**src/rtl/decade_seq_ctrl_pkg.sv**
```systemverilog
// Shared command codes, controller state encoding and BCD digit width.
package decade_seq_ctrl_pkg;

    localparam int DIGW = 4;

    localparam logic [2:0] CMD_NOP     = 3'd0;
    localparam logic [2:0] CMD_CLEAR   = 3'd1;
    localparam logic [2:0] CMD_PRESET9 = 3'd2;
    localparam logic [2:0] CMD_RUN     = 3'd3;
    localparam logic [2:0] CMD_STOP    = 3'd4;
    localparam logic [2:0] CMD_STEP    = 3'd5;

    typedef enum logic [1:0] {
        ST_IDLE      = 2'd0,
        ST_RUN       = 2'd1,
        ST_STEP_WAIT = 2'd2,
        ST_DONE      = 2'd3
    } state_t;

endpackage

```
**src/rtl/decade_seq_ctrl_bcd_digit.sv**
```systemverilog
// One decade stage: registered 0..9 value with clear, preset-9 and ripple carry.
// inc_val is the would-be incremented value so the parent can match before committing.
module bcd_digit
    import decade_seq_ctrl_pkg::*;
(
    input  logic            clk,
    input  logic            rst,
    input  logic            clr,
    input  logic            pre9,
    input  logic            inc_en,
    input  logic            cin,
    output logic [DIGW-1:0] val,
    output logic [DIGW-1:0] inc_val,
    output logic            cout
);

    logic [DIGW-1:0] val_q;
    logic [DIGW-1:0] val_d;

    always_comb begin
        cout    = cin && (val_q == 4'd9);
        inc_val = val_q;
        if (cin) begin
            inc_val = (val_q == 4'd9) ? 4'd0 : val_q + 4'd1;
        end
        val_d = val_q;
        if (clr) begin
            val_d = 4'd0;
        end else if (pre9) begin
            val_d = 4'd9;
        end else if (inc_en) begin
            val_d = inc_val;
        end
    end

    always_ff @(posedge clk) begin
        if (rst) begin
            val_q <= 4'd0;
        end else begin
            val_q <= val_d;
        end
    end

    assign val = val_q;

endmodule

```
**src/rtl/decade_seq_ctrl.sv**
```systemverilog
// Cascaded BCD counter with command-driven run/stop/step control and terminal-count detection.
// tc/ovf/count are registered; cmd_ready drops only while a single step waits for its tick.
module decade_seq_ctrl
    import decade_seq_ctrl_pkg::*;
#(
    parameter int NDIG = 4
) (
    input  logic                 clk,
    input  logic                 rst,
    input  logic                 cmd_valid,
    input  logic [2:0]           cmd,
    output logic                 cmd_ready,
    input  logic                 tick,
    input  logic [DIGW*NDIG-1:0] limit,
    output logic [DIGW*NDIG-1:0] count,
    output logic                 busy,
    output logic                 tc,
    output logic                 ovf
);

    state_t state_q, state_d;
    logic   tc_q, tc_d;
    logic   ovf_q, ovf_d;

    logic                 clr, pre9, inc_en;
    logic                 acc, suppress;
    logic [NDIG:0]        carry;
    logic [DIGW*NDIG-1:0] inc_vec;
    logic                 lim_ok, match, wrap;

    assign carry[0] = 1'b1;

    for (genvar g = 0; g < NDIG; g++) begin : g_dig
        bcd_digit u_dig (
            .clk     (clk),
            .rst     (rst),
            .clr     (clr),
            .pre9    (pre9),
            .inc_en  (inc_en),
            .cin     (carry[g]),
            .val     (count[g*DIGW +: DIGW]),
            .inc_val (inc_vec[g*DIGW +: DIGW]),
            .cout    (carry[g+1])
        );
    end

    // A limit with a non-decimal digit can never be reached, so it disables matching.
    always_comb begin
        lim_ok = 1'b1;
        for (int i = 0; i < NDIG; i++) begin
            if (limit[i*DIGW +: DIGW] > 4'd9) begin
                lim_ok = 1'b0;
            end
        end
    end

    assign match = lim_ok && (inc_vec == limit);
    assign wrap  = carry[NDIG];

    always_comb begin
        acc      = cmd_valid && (state_q != ST_STEP_WAIT);
        clr      = acc && (cmd == CMD_CLEAR);
        pre9     = acc && (cmd == CMD_PRESET9);
        suppress = acc && (cmd != CMD_NOP) && (cmd != CMD_STEP) && (cmd != CMD_RUN);
        state_d  = state_q;
        inc_en   = 1'b0;
        tc_d     = 1'b0;
        ovf_d    = 1'b0;
        case (state_q)
            ST_IDLE: begin
                if (acc && cmd == CMD_RUN) begin
                    state_d = ST_RUN;
                end else if (acc && cmd == CMD_STEP) begin
                    state_d = ST_STEP_WAIT;
                end
            end
            ST_RUN: begin
                if (acc && cmd == CMD_STOP) begin
                    state_d = ST_IDLE;
                end else begin
                    inc_en = tick && !suppress;
                end
            end
            ST_DONE: begin
                if (acc && cmd == CMD_RUN) begin
                    state_d = ST_RUN;
                end else if (acc && cmd == CMD_STEP) begin
                    state_d = ST_STEP_WAIT;
                end else if (acc && cmd == CMD_STOP) begin
                    state_d = ST_IDLE;
                end
            end
            ST_STEP_WAIT: begin
                if (tick) begin
                    inc_en  = 1'b1;
                    state_d = ST_IDLE;
                end
            end
            default: state_d = ST_IDLE;
        endcase
        if (clr || pre9) begin
            state_d = ST_IDLE;
        end
        if (inc_en) begin
            tc_d  = match;
            ovf_d = wrap;
            if (match) begin
                state_d = ST_DONE;
            end
        end
    end

    always_ff @(posedge clk) begin
        if (rst) begin
            state_q <= ST_IDLE;
            tc_q    <= 1'b0;
            ovf_q   <= 1'b0;
        end else begin
            state_q <= state_d;
            tc_q    <= tc_d;
            ovf_q   <= ovf_d;
        end
    end

    assign cmd_ready = (state_q != ST_STEP_WAIT);
    assign busy      = (state_q == ST_RUN) || (state_q == ST_STEP_WAIT);
    assign tc        = tc_q;
    assign ovf       = ovf_q;

endmodule

```
**config.mk**
```make
export PLATFORM = ihp-sg13g2
export DESIGN_NAME = decade_seq_ctrl
export DESIGN_NICKNAME = d
export VERILOG_FILES = /design/src/rtl/decade_seq_ctrl_pkg.sv /design/src/rtl/decade_seq_ctrl_bcd_digit.sv /design/src/rtl/decade_seq_ctrl.sv
export SDC_FILE = /design/constraint.sdc
export NUM_CORES = 1
export LEC_CHECK = 0
export BUFFER_PORTS_ARGS = -buffer_cell sg13g2_buf_2
export CAP_MARGIN = 0
export CORE_UTILIZATION = 50
export DETAILED_ROUTE_END_ITERATION = 8
export PLACE_DENSITY = 0.82
export SLEW_MARGIN = 30
export SYNTH_ARGS = -nofsm -noshare
export SYNTH_HDL_FRONTEND = slang
export SYNTH_SLANG_ARGS = --single-unit
```
**constraint.sdc**
```tcl
create_clock -name clk -period 2.2 [get_ports clk]
set_input_delay 0.22 -clock clk [delete_from_list [all_inputs] [get_ports clk]]
set_output_delay 0.22 -clock clk [all_outputs]
set_load 0.05 [all_outputs]
```
==> results.md, run 1 <==
- The design received a total of 0 well taps at floorplan.
- The post-CTS resize count is 0.
- At the worst endpoint, the required time is 2.27 ns.
- For the finished layout, the period the worst path requires is 1.77 ns.
- The total routed wirelength is 6430 um.
- The worst setup path is captured at a register.
- The number of max-fanout violations in the final report came to 0.
- The number of diodes added for antenna fixing is 0.
- The maximum number of pins on one net before global-route repair is 9.
- The biggest area contributor in the post-synthesis netlist is sg13g2_dfrbpq_1.
- The startpoint class of the critical path is a register.
- The core box area is 5840 sq um.
- At the end of routability-driven placement, the weighted congestion stood at 0.487.
- The placed instances occupy a cell area of 3530 sq um.
- The analysis attributes to cell leakage a power of 153 nW.
- Once detail routing completed, the nets flagged for antenna violations numbered 0.
- Setup violations remaining at the end of the flow were counted as 0.
- Averaged over all synthesized cells, the footprint is 13.6 sq um.
- The synthesized design contains 20 register bits.
- The number of max-cap violations is 0.
- For the final routed database, the setup TNS stands at 0 ns.
- The DRC marker count from the first detailed-route iteration is 100.
- The tree is rooted in a sg13g2_buf_4.
- The TritonCTS clock tree is done.
- The largest driver fanout on the critical path is 7.
- The number of buffers added on ports is 42.
- For the final database, setup skew stands at 0.00703 ns.
- The number of DRC violations after detailed routing is 0.
- The top cell type's share of synthesized area is 32.4%.
- Setup repair after global routing left no endpoint under its margin.
- After detailed routing, the average wire length per cell comes to 22.3 um.
- From bottom edge to top edge, the die measures 113 um.
- The number of buffers between clock root and the deepest sink is 2.
- The number of setup buffers added after CTS is 0.
- The tree built by TritonCTS fans out to 20 sinks.
- The initial antenna violation count came to 0.
- The transition at the pin with the smallest max-transition slack is 0.305 ns.
- The count of nets after finishing is 313.
- The first detailed-routing pass took 4 iterations.
- The data arrival time of the critical path is 1.85 ns.
- The via count of the first global-routing pass is 1671.
- Summing every instance area after synthesis gives 3030 sq um.
- Across every metal layer, demand over resource in global routing totals 7.30%.
- In this run the worst hold path is classified as primary input to register.
- The number of filler cells placed in the layout is 335.
- The final max-slew violation count is 0.
- The design draws 0.000791 W.
- By startpoint and endpoint, the worst setup path is classified as register to register.
- The power density over the cells is 220 nW/um^2.
- Hold repair after CTS inserted 0 buffers.
- The total overflow left after global routing is 0.
- The clock edge transition at the registers on the reported setup and hold paths is 0.04 ns.
- Sorting the synthesized cells by area gives the leading types as sg13g2_dfrbpq_1, sg13g2_o21ai_1, sg13g2_xor2_1, sg13g2_a21oi_1, sg13g2_xnor2_1.
- The hold violation total from the final report is 0.
- In this run the count of I/O pins placed on the die edge is 43.
- The area growth from synthesis to layout is 19.1%.
- After routing the design area is 3600 sq um.
- The via density per instance is 6.02.
- Detailed placement finished with a half-perimeter wire length of 5050 um.
- The maximum vdd drop is 1410 uV.
- The first-pass GRT wire length is 10400 um.
- The run finished with clean final reports.
- The maximum clock frequency is 0.564 GHz.
- The die covers 12700 sq um.
- Dividing the final minimum period by the clock period gives 80.6%.
- Across all layers, the routed design uses 1733 vias.
- The number of H-tree branching levels is 2.
- The initial utilization of the core area, before any placement, comes to 51.8%.
- The max-slew headroom at the worst pin is 87.8%.
- The cell count after synthesis is 222.
- For this run, the register share of the synthesized area comes to 32.4%.
- Of the cells placed in the final design, the portion with a size suffix greater than 1 is 18.1%.
- The number of placement rows is 20.
- Counting the buffers created by CTS gives 5.
- For this run, the number of Yosys warnings is 1.
- The die is 113 um wide.
- The synthesized netlist contains 29 unique library cells.
- Clock latency on the worst-skew pair, taken at its later pin, is 0.19 ns.
sequential cells by signal (all words and copies together), names as in the netlist:
register / cells
tc: 1
ovf: 1
g_dig.u_dig.val: 16
state_q: 2
power breakdown:
part	total (W)	switching (W)	internal, W
logic	0.000118	0.0000715	0.0000462
registers	0.000509	0.00000764	0.000502
clock network	0.000164	0.0000804	0.0000835
total	0.000791	0.000160	0.000631
layout make-up:
type	instances	area, sq um	share of cell area, %
clock buffer	5	72.6	2.01
inverter	11	59.9	1.66
multi-input combinational	180	1890	52.5
sequential	20	980	27.2
tie	20	145	4.03
timing repair buffer	52	454	12.6
kinds of logic (layout without fill, tap and decap cells):
kind of cell,Yosys count,count (layout),share of synthesized area [%]
AO/OA/AOI/OAI,51,51,16.8
XOR/XNOR,23,23,11.0
buffers and inverters,21,68,4.86
flip-flops,20,20,32.4
multiplexers,1,1,1.26
other,1,20,0.240
AND/OR/NAND/NOR,105,105,33.5
critical path: stages (launching register included):
cell and delay, ns:
sg13g2_dfrbpq_1 0.23, sg13g2_nand2b_2 0.20, sg13g2_nor4_2 0.21, sg13g2_buf_1 0.19
sg13g2_nand3_1 0.23, sg13g2_mux4_1 0.27, sg13g2_nand3_1 0.09, sg13g2_nor4_2 0.14
sg13g2_or2_1 0.12
through the flow:
stage               hold WS, ns  cells  setup slack [ns]  util (%)
floorplan                 0.281    241             0.499         -
global placement          0.318    283             0.558      60.4
detailed placement        0.323    283             0.465      60.4
CTS                       0.184    288             0.449      61.7
global route              0.186    288             0.277      61.7
finish                    0.193    288             0.426      61.7
synthesized netlist by cell type:
library cell and n:
sg13g2_buf_1 8, sg13g2_or2_1 4, sg13g2_dfrbpq_1 20, sg13g2_a21o_1 6
sg13g2_xor2_1 12, sg13g2_inv_1 11, sg13g2_nor2_1 20, sg13g2_nand3b_1 8
sg13g2_or4_1 1, sg13g2_nor2b_1 8, sg13g2_and2_1 4, sg13g2_a22oi_1 4
sg13g2_nor3_1 14, sg13g2_nor4_1 4, sg13g2_nand3_1 7, sg13g2_tiehi 1
sg13g2_mux4_1 1, sg13g2_a21oi_1 18, sg13g2_xnor2_1 11, sg13g2_or3_1 2
sg13g2_nand2_1 9, sg13g2_o21ai_1 20, sg13g2_a221oi_1 3, sg13g2_nand2b_1 11
sg13g2_nand2b_2 3, sg13g2_nand4_1 6, sg13g2_nor4_2 2, sg13g2_buf_4 2
sg13g2_and4_1 2
routing by layer:
metal / vias to the layer above / routed length [um] / GRT usage (%)
Metal1: 908 / - / -
Metal2: 784 / 3470 / 19.4
Metal3: 39 / 2750 / 10.8
Metal4: 2 / 204 / 0
Metal5: - / 7 / 0
worst paths after layout:
path / startpoint / end / slack, ns / cells past startpoint
min reg2reg: g_dig[3].u_dig.val[1] / ovf / 0.34 / 1
min: rst / ovf / 0.19 / 2
max: g_dig[0].u_dig.val[2] / state_q[0] / 0.43 / 8
max reg2reg: g_dig[0].u_dig.val[2] / state_q[0] / 0.43 / 8
cells in the final DEF, fill, tap and decap left out, types with 9 or more instances in the layout:
master           Yosys  routed
sg13g2_nand2b_1     11      11
sg13g2_o21ai_1      20      20
sg13g2_tiehi         1      20
sg13g2_xor2_1       12      12
sg13g2_buf_2         0      42
sg13g2_buf_1         8      10
sg13g2_a21oi_1      18      18
sg13g2_nand2_1       9       9
sg13g2_inv_1        11      11
sg13g2_dfrbpq_1     20      20
sg13g2_xnor2_1      11      11
sg13g2_nor3_1       14      14
sg13g2_nor2_1       20      20
Note: power is estimated with default switching activity, not from simulation.
==> run 2: changes to the inputs <==
Clock period 2.2 ns to 1.8 ns, I/O delays scaled along.
==> run 2 against run 1 <==
  * Critical path depth did not move
  * Global-route usage fell by 0.17 points
  * Hold slack got worse by 0.050 ns
  * Design area rose by 0.40%
  * Via count rose by 0.40%
  * Routed wire length fell by 2.8%
  * Clock skew fell by 0.0014 ns
  * Clock-buffer cell count did not move
  * Non-clock buffer count rose by 2
  * Critical endpoint unchanged
  * Largest power group unchanged
==> results.md, run 2 (synthesized netlist as in run 1, its figures left out) <==
- The number of flip-flops in the largest register came to 16 (unchanged).
- The first-pass iteration count of the detailed router was 4 (unchanged).
- The final estimated routing congestion in global placement was 0.486 (-0.14%).
- The area of the die came to 12700 sq um (unchanged).
- The largest stage delay on the critical path is 0.25 ns (-0.02 ns).
- The maximum clock frequency is 0.615 GHz (+9.2%).
- The number of H-tree branching levels is 2 (unchanged).
- The number of max-cap violations is 0 (unchanged).
- The average wire per cell in the routed design was 21.6 um (-3.5%).
- The share of post-route cells with drive strength above 1 came to 17.9% (-0.12 points).
- The total routed wirelength is 6250 um (-2.8%).
- The data arrival time of the critical path was 1.70 ns (-0.15 ns).
- The final critical-path required period is 1.63 ns (-0.149 ns).
- The number of buffers between clock root and the deepest sink is 2 (unchanged).
- The sum of negative setup slack is 0 ns (unchanged).
- The power density over the cells is 267 nW/um^2 (+22%).
- The effective utilization at floorplan came to 51.8% (unchanged).
- Setup repair after global routing left no endpoint under its margin.
- The number of primary I/O pins was 43 (unchanged).
- The worst setup path is captured at a register.
- The via density per instance is 6.00 (-0.29%).
- The largest driver fanout on the critical path is 7 (unchanged).
- The overall power consumption came to 0.000966 W (+22%).
- The most common cell after layout, fill and taps aside is sg13g2_buf_2.
- The number of filler cells placed in the layout came to 339 (+1.2%).
- The tap cell count came to 0 (unchanged).
- The maximum number of pins on one net before global-route repair came to 9 (unchanged).
- The cell type of the slowest stage on the worst timing path is sg13g2_dfrbpq_1.
- The finished layout cell area was 3620 sq um (+0.40%).
- The via count of the first global-routing pass was 1743 (+4.3%).
- The aggregate global-route resource usage was 7.13% (-0.17 points).
- The TritonCTS clock tree is done.
- The worst hold margin came to 0.143 ns (-0.0503 ns).
- The transition at the pin with the smallest max-transition slack is 0.312 ns (+0.00731 ns).
- The final max-slew violation count is 0 (unchanged).
- The maximum vdd drop is 3420 uV (+140%).
- The path type of the worst setup path is register to register.
- The number of nets still failing antenna checks after routing came to 0 (unchanged).
- The via total after detailed routing is 1740 (+0.40%).
- The final cycle utilization of the critical path is 90.3% (+9.7 points).
- The initial antenna violation count is 0 (unchanged).
- The clock edge transition at the registers on the reported setup and hold paths is 0.04 ns (about the same).
- The detailed placer's ending HPWL is 5140 um (+1.9%).
- The layout-stage area growth over the synthesis result is 19.5%.
- The hold violation total from the final report is 0 (unchanged).
- Walking the worst path, the cells encountered are nand2b_2 -> nor4_2 -> buf_1 -> a21oi_1 -> o21ai_1 -> nand3_1 -> nor4_2 -> or2_1.
- The final worst clock skew is 0.00563 ns (-0.00140 ns).
- The multi-input combinational cell area is 1890 sq um (unchanged).
- The startpoint class of the critical path is a register.
- The number of max-fanout violations in the final report is 0 (unchanged).
- The required time of the worst setup path came to 1.88 ns (-0.39 ns).
- The number of buffers added by the clock tree synthesis step came to 5 (unchanged).
- The placement-stage cell area is 3550 sq um (+0.41%).
- The number of endpoints failing setup at the final stage is 0 (unchanged).
- The pre-CTS setup slack is 0.214 ns (-0.252 ns).
- The global-route congestion overflow total was 0 (unchanged).
- The library cells used most frequently in the layout, excluding fill and tap cells, are sg13g2_buf_2, sg13g2_nor2_1, sg13g2_o21ai_1, sg13g2_dfrbpq_1, sg13g2_tiehi.
- The run finished with clean final reports.
- The number of placement rows is 20 (unchanged).
- The post-layout worst setup margin is 0.175 ns (-0.251 ns).
- The critical path buffer and inverter count came to 1 (unchanged).
- The number of DRC violations after detailed routing is 0 (unchanged).
- The max-slew headroom at the worst pin is 87.5% (-0.29 points).
- The area taken by flip-flops and latches is 980 sq um (unchanged).
- The die height came to 113 um (unchanged).
- The count of nets after finishing came to 315 (+0.64%).
- The root buffer selected by CTS is sg13g2_buf_4.
- The hold buffer count at cts was 0 (unchanged).
- The number of setup buffers added after CTS is 0 (unchanged).
- The first-pass GRT wire length is 10200 um (-2.3%).
- The post-CTS resize count is 0 (unchanged).
- The TritonCTS sink count came to 20 (unchanged).
- The DRC marker count from the first detailed-route iteration is 71 (-29%).
- In this run the worst hold path is classified as primary input to register.
- The static power due to leakage is 150 nW (-1.9%).
- The number of diodes added for antenna fixing was 0 (unchanged).
- The kind of cell with the highest combined delay along the critical path is simple AND/OR/NAND/NOR gates.
- The number of buffers added on ports is 42 (unchanged).
- The width of the chip is 113 um (unchanged).
- The library cell appearing most often on the critical path is sg13g2_nor4_2.
- The core box area was 5840 sq um (unchanged).
- The clock insertion delay at the later pin of the skew report was 0.19 ns (about the same).
==> run 2: changes by cell type in the layout (fill, tap and decap cells not counted) <==
cell	change
sg13g2_buf_1	+2
==> run 2: where the power goes <==
| part | switching (W) | internal (W) | total, W |
|---|---|---|---|
| Combinational | 0.0000866 | 0.0000567 | 0.000143 |
| Sequential | 0.00000892 | 0.000613 | 0.000622 |
| Clock | 0.0000985 | 0.000102 | 0.000201 |
| Total | 0.000194 | 0.000772 | 0.000966 |
==> run 2: stage by stage <==
stage	cells	utilization (%)
CTS	290	61.9
finish	290	61.9
detailed placement	285	60.7
global placement	285	60.7
global route	290	61.9
floorplan	241	-
==> run 2: worst paths after layout <==
| check | cells past startpoint | startpoint | endpoint | slack [ns] |
|---|---|---|---|---|
| worst min register to register | 1 | g_dig[3].u_dig.val[1] | ovf | 0.33 |
| worst max register to register | 8 | g_dig[1].u_dig.val[2] | state_q[0] | 0.17 |
| worst min-delay path | 2 | rst | ovf | 0.14 |
| worst max-delay path | 8 | g_dig[1].u_dig.val[2] | state_q[0] | 0.17 |
==> run 2: layout make-up <==
type / instances / share of cell area, %
Inverter: 11 / 1.65
Tie cell: 20 / 4.01
Clock buffer: 5 / 2.01
Sequential cell: 20 / 27.1
Multi-Input combinational cell: 180 / 52.3
Timing Repair Buffer: 54 / 12.9
==> run 2: per-layer routing <==
layer	GRT usage [%]	routed length, um	up-vias
Metal1	-	-	913
Metal2	18.1	3300	774
Metal3	11.2	2690	53
Metal4	0	255	0
Metal5	0	0	-
==> run 3: changes to the inputs <==
==> constraint.sdc (replaced) <==
create_clock -name clk -period 1.8 [get_ports clk]
set_input_delay 0.36 -clock clk [delete_from_list [all_inputs] [get_ports clk]]
set_output_delay 0.36 -clock clk [all_outputs]
set_load 0.05 [all_outputs]
==> run 3 against run 2 <==
  * Power decreased by 0.14%
  * Non-clock buffer count down 1
  * Critical path depth fell by 1
  * Design area fell by 0.10%
  * Sequential share of layout area is essentially flat
  * Register-to-register slack lost 0.03 ns
  * Flip-flop and latch count unchanged
  * Clock skew rose by 0.0024 ns
  * Critical endpoint unchanged
  * Highest routed layer is now Metal5
==> results.md, run 3 (synthesized netlist as in run 1, its figures left out) <==
- The run finished with clean final reports.
- The data arrival time of the critical path is 1.73 ns (+0.03 ns).
- The clock insertion delay at the later pin of the skew report came to 0.19 ns (about the same).
- The register-to-register path setup slack is 0.15 ns (-0.03 ns).
- The largest driver fanout on the critical path is 7 (unchanged).
- The sum of negative setup slack was 0 ns (unchanged).
- The clock edge transition at the registers on the reported setup and hold paths is 0.04 ns (about the same).
- The total routed wirelength is 6460 um (+3.4%).
- The number of DRC violations after detailed routing is 0 (unchanged).
- The initial antenna violation count came to 0 (unchanged).
- The layout-stage area growth over the synthesis result is 19.4%.
- The number of endpoints failing setup at the final stage was 0 (unchanged).
- The share of total power consumed by net switching is 20.0% (-0.14 points).
- The via total after detailed routing is 1763 (+1.3%).
- The worst reg2reg path startpoint is g_dig[1].u_dig.val[2].
- The critical path in this run is classified as register to register.
- The library cells used most frequently in the layout, excluding fill and tap cells, are sg13g2_buf_2, sg13g2_nor2_1, sg13g2_o21ai_1, sg13g2_dfrbpq_1, sg13g2_tiehi.
- The power density over the cells is 267 nW/um^2 (about the same).
- The worst hold path belongs to the class primary input to register.
- The startpoint class of the critical path is a register.
- The number of flip-flops in the largest register is 16 (unchanged).
- The DRC marker count from the first detailed-route iteration was 136 (+92%).
- The via density per instance is 6.10 (+1.7%).
- The endpoint identified for the worst register-to-register timing path is state_q[0].
- The share of power burned in combinational logic is 15.1% (+0.3 points).
- The share of post-route cells with drive strength above 1 was 18.7% (+0.75 points).
- The maximum vdd drop is 2480 uV (-27%).
- The final estimated routing congestion in global placement is 0.500 (+2.9%).
- The net switching power was 0.000192 W (-0.82%).
- The required time of the worst setup path is 1.87 ns (about the same).
- The number of buffers between clock root and the deepest sink is 2 (unchanged).
- The aggregate global-route resource usage came to 7.34% (+0.21 points).
- The via count of the first global-routing pass is 1776 (+1.9%).
- The final cell count without fillers came to 289 (-0.34%).
- The die height came to 113 um (unchanged).
- The hold violation total from the final report is 0 (unchanged).
- The number of filler cells placed in the layout is 333 (-1.8%).
- The core box area is 5840 sq um (unchanged).
- The number of setup buffers added after CTS is 0 (unchanged).
- The final critical-path required period is 1.65 ns (+0.0285 ns).
- The relative contribution of the clock network to total power is 20.6% (-0.2 points).
- The final worst clock skew is 0.00807 ns (+0.00244 ns).
- The average wire per cell in the routed design is 22.4 um (+3.8%).
- The max-slew headroom at the worst pin was 88.6% (+1.0 points).
- The tree is rooted in a sg13g2_buf_4.
- The width of the chip is 113 um (unchanged).
- The static power due to leakage came to 153 nW (+1.6%).
- The count of nets after finishing is 314 (-0.32%).
- The number of buffers added on ports is 42 (unchanged).
- The tap cell count came to 0 (unchanged).
- The nature of the critical path endpoint is a register.
- The number of placement rows is 20 (unchanged).
- The final cycle utilization of the critical path is 91.9% (+1.6 points).
- The number of buffers added by the clock tree synthesis step is 5 (unchanged).
- The most common cell after layout, fill and taps aside is sg13g2_buf_2.
- The maximum number of pins on one net before global-route repair came to 9 (unchanged).
- The global-route congestion overflow total came to 0 (unchanged).
- The number of primary I/O pins is 43 (unchanged).
- The cell count after placement is 284 (-0.35%).
- The final max-slew violation count is 0 (unchanged).
- Setup repair after global routing left no endpoint under its margin.
- The critical path startpoint is g_dig[1].u_dig.val[2].
- The effective utilization at floorplan is 51.8% (unchanged).
- The first-pass iteration count of the detailed router came to 4 (unchanged).
- The area of the die is 12700 sq um (unchanged).
- The hold buffer count at cts was 0 (unchanged).
- The part of the power in registers is 64.4% (about the same).
- The TritonCTS clock tree is done.
- The number of nets still failing antenna checks after routing is 0 (unchanged).
- The number of H-tree branching levels is 2 (unchanged).
- The number of diodes added for antenna fixing is 0 (unchanged).
- The TritonCTS sink count is 20 (unchanged).
- The path depth of the worst reg2reg path was 7 (-1).
- The number of max-fanout violations in the final report is 0 (unchanged).
- The maximum clock frequency is 0.605 GHz (-1.7%).
- The transition at the pin with the smallest max-transition slack came to 0.287 ns (-0.0257 ns).
- The design internal power came to 0.000772 W (about the same).
- The first-pass GRT wire length is 10500 um (+2.8%).
- The post-CTS resize count came to 0 (unchanged).
- The detailed placer's ending HPWL is 5240 um (+1.9%).
- The number of max-cap violations came to 0 (unchanged).
- The destination of the critical timing path is state_q[0].
## run 3: area by class of cell
class                      instances  area (sq um)  area share [%]
multi-input combinational        180          1890            52.4
timing repair buffer              53           464            12.9
clock buffer                       5          72.6            2.01
inverter                          11          59.9            1.66
sequential                        20           980            27.1
tie                               20           145            4.02
## run 3: worst min-delay path by stage
stage	from	to	slack, ns	cells after the start
floorplan	state_q[0]	state_q[0]	0.41	3
global placement	g_dig[2].u_dig.val[0]	g_dig[2].u_dig.val[0]	0.33	2
detailed placement	g_dig[2].u_dig.val[0]	g_dig[2].u_dig.val[0]	0.34	2
CTS	rst	ovf	0.32	2
global route	rst	ovf	0.31	2
finish	rst	ovf	0.32	2
## run 3: through the flow
step                      utilization, %  hold slack [ns]  worst slack [ns]  instance area [sq um]  power, W
after global placement              60.6            0.327             0.231                   3540  0.000770
after detailed placement            60.6            0.342             0.191                   3540  0.000771
after global routing                61.9            0.314            0.0241                   3610   0.00101
after floorplan                        -            0.407            0.0993                   3160  0.000720
final                               61.9            0.322             0.146                   3610  0.000965
after CTS                           61.9            0.318             0.162                   3610  0.000969
## run 3: worst max-delay path, cell delays in order (launching register included)
cell and delay [ns]:
sg13g2_dfrbpq_1 0.24, sg13g2_nand2b_2 0.17, sg13g2_nor4_2 0.26, sg13g2_nand3_1 0.26
sg13g2_mux4_1 0.26, sg13g2_nand3_1 0.09, sg13g2_nor4_2 0.14, sg13g2_or2_1 0.12
## run 3: routing by layer
metal | global-route usage, % | up-vias | wire length, um
Metal5 | 0 | - | 22
Metal1 | - | 911 | -
Metal2 | 19.7 | 805 | 3460
Metal3 | 10.8 | 43 | 2760
Metal4 | 0 | 4 | 213
## run 3: power groups by stage
| stage | registers, W | logic [W] | clock network, W |
|---|---|---|---|
| floorplan | 0.000641 | 0.0000789 | 0 |
| global placement | 0.000628 | 0.000142 | 0 |
| detailed placement | 0.000628 | 0.000143 | 0 |
| CTS | 0.000621 | 0.000144 | 0.000204 |
| global route | 0.000621 | 0.000160 | 0.000225 |
| finish | 0.000621 | 0.000146 | 0.000198 |
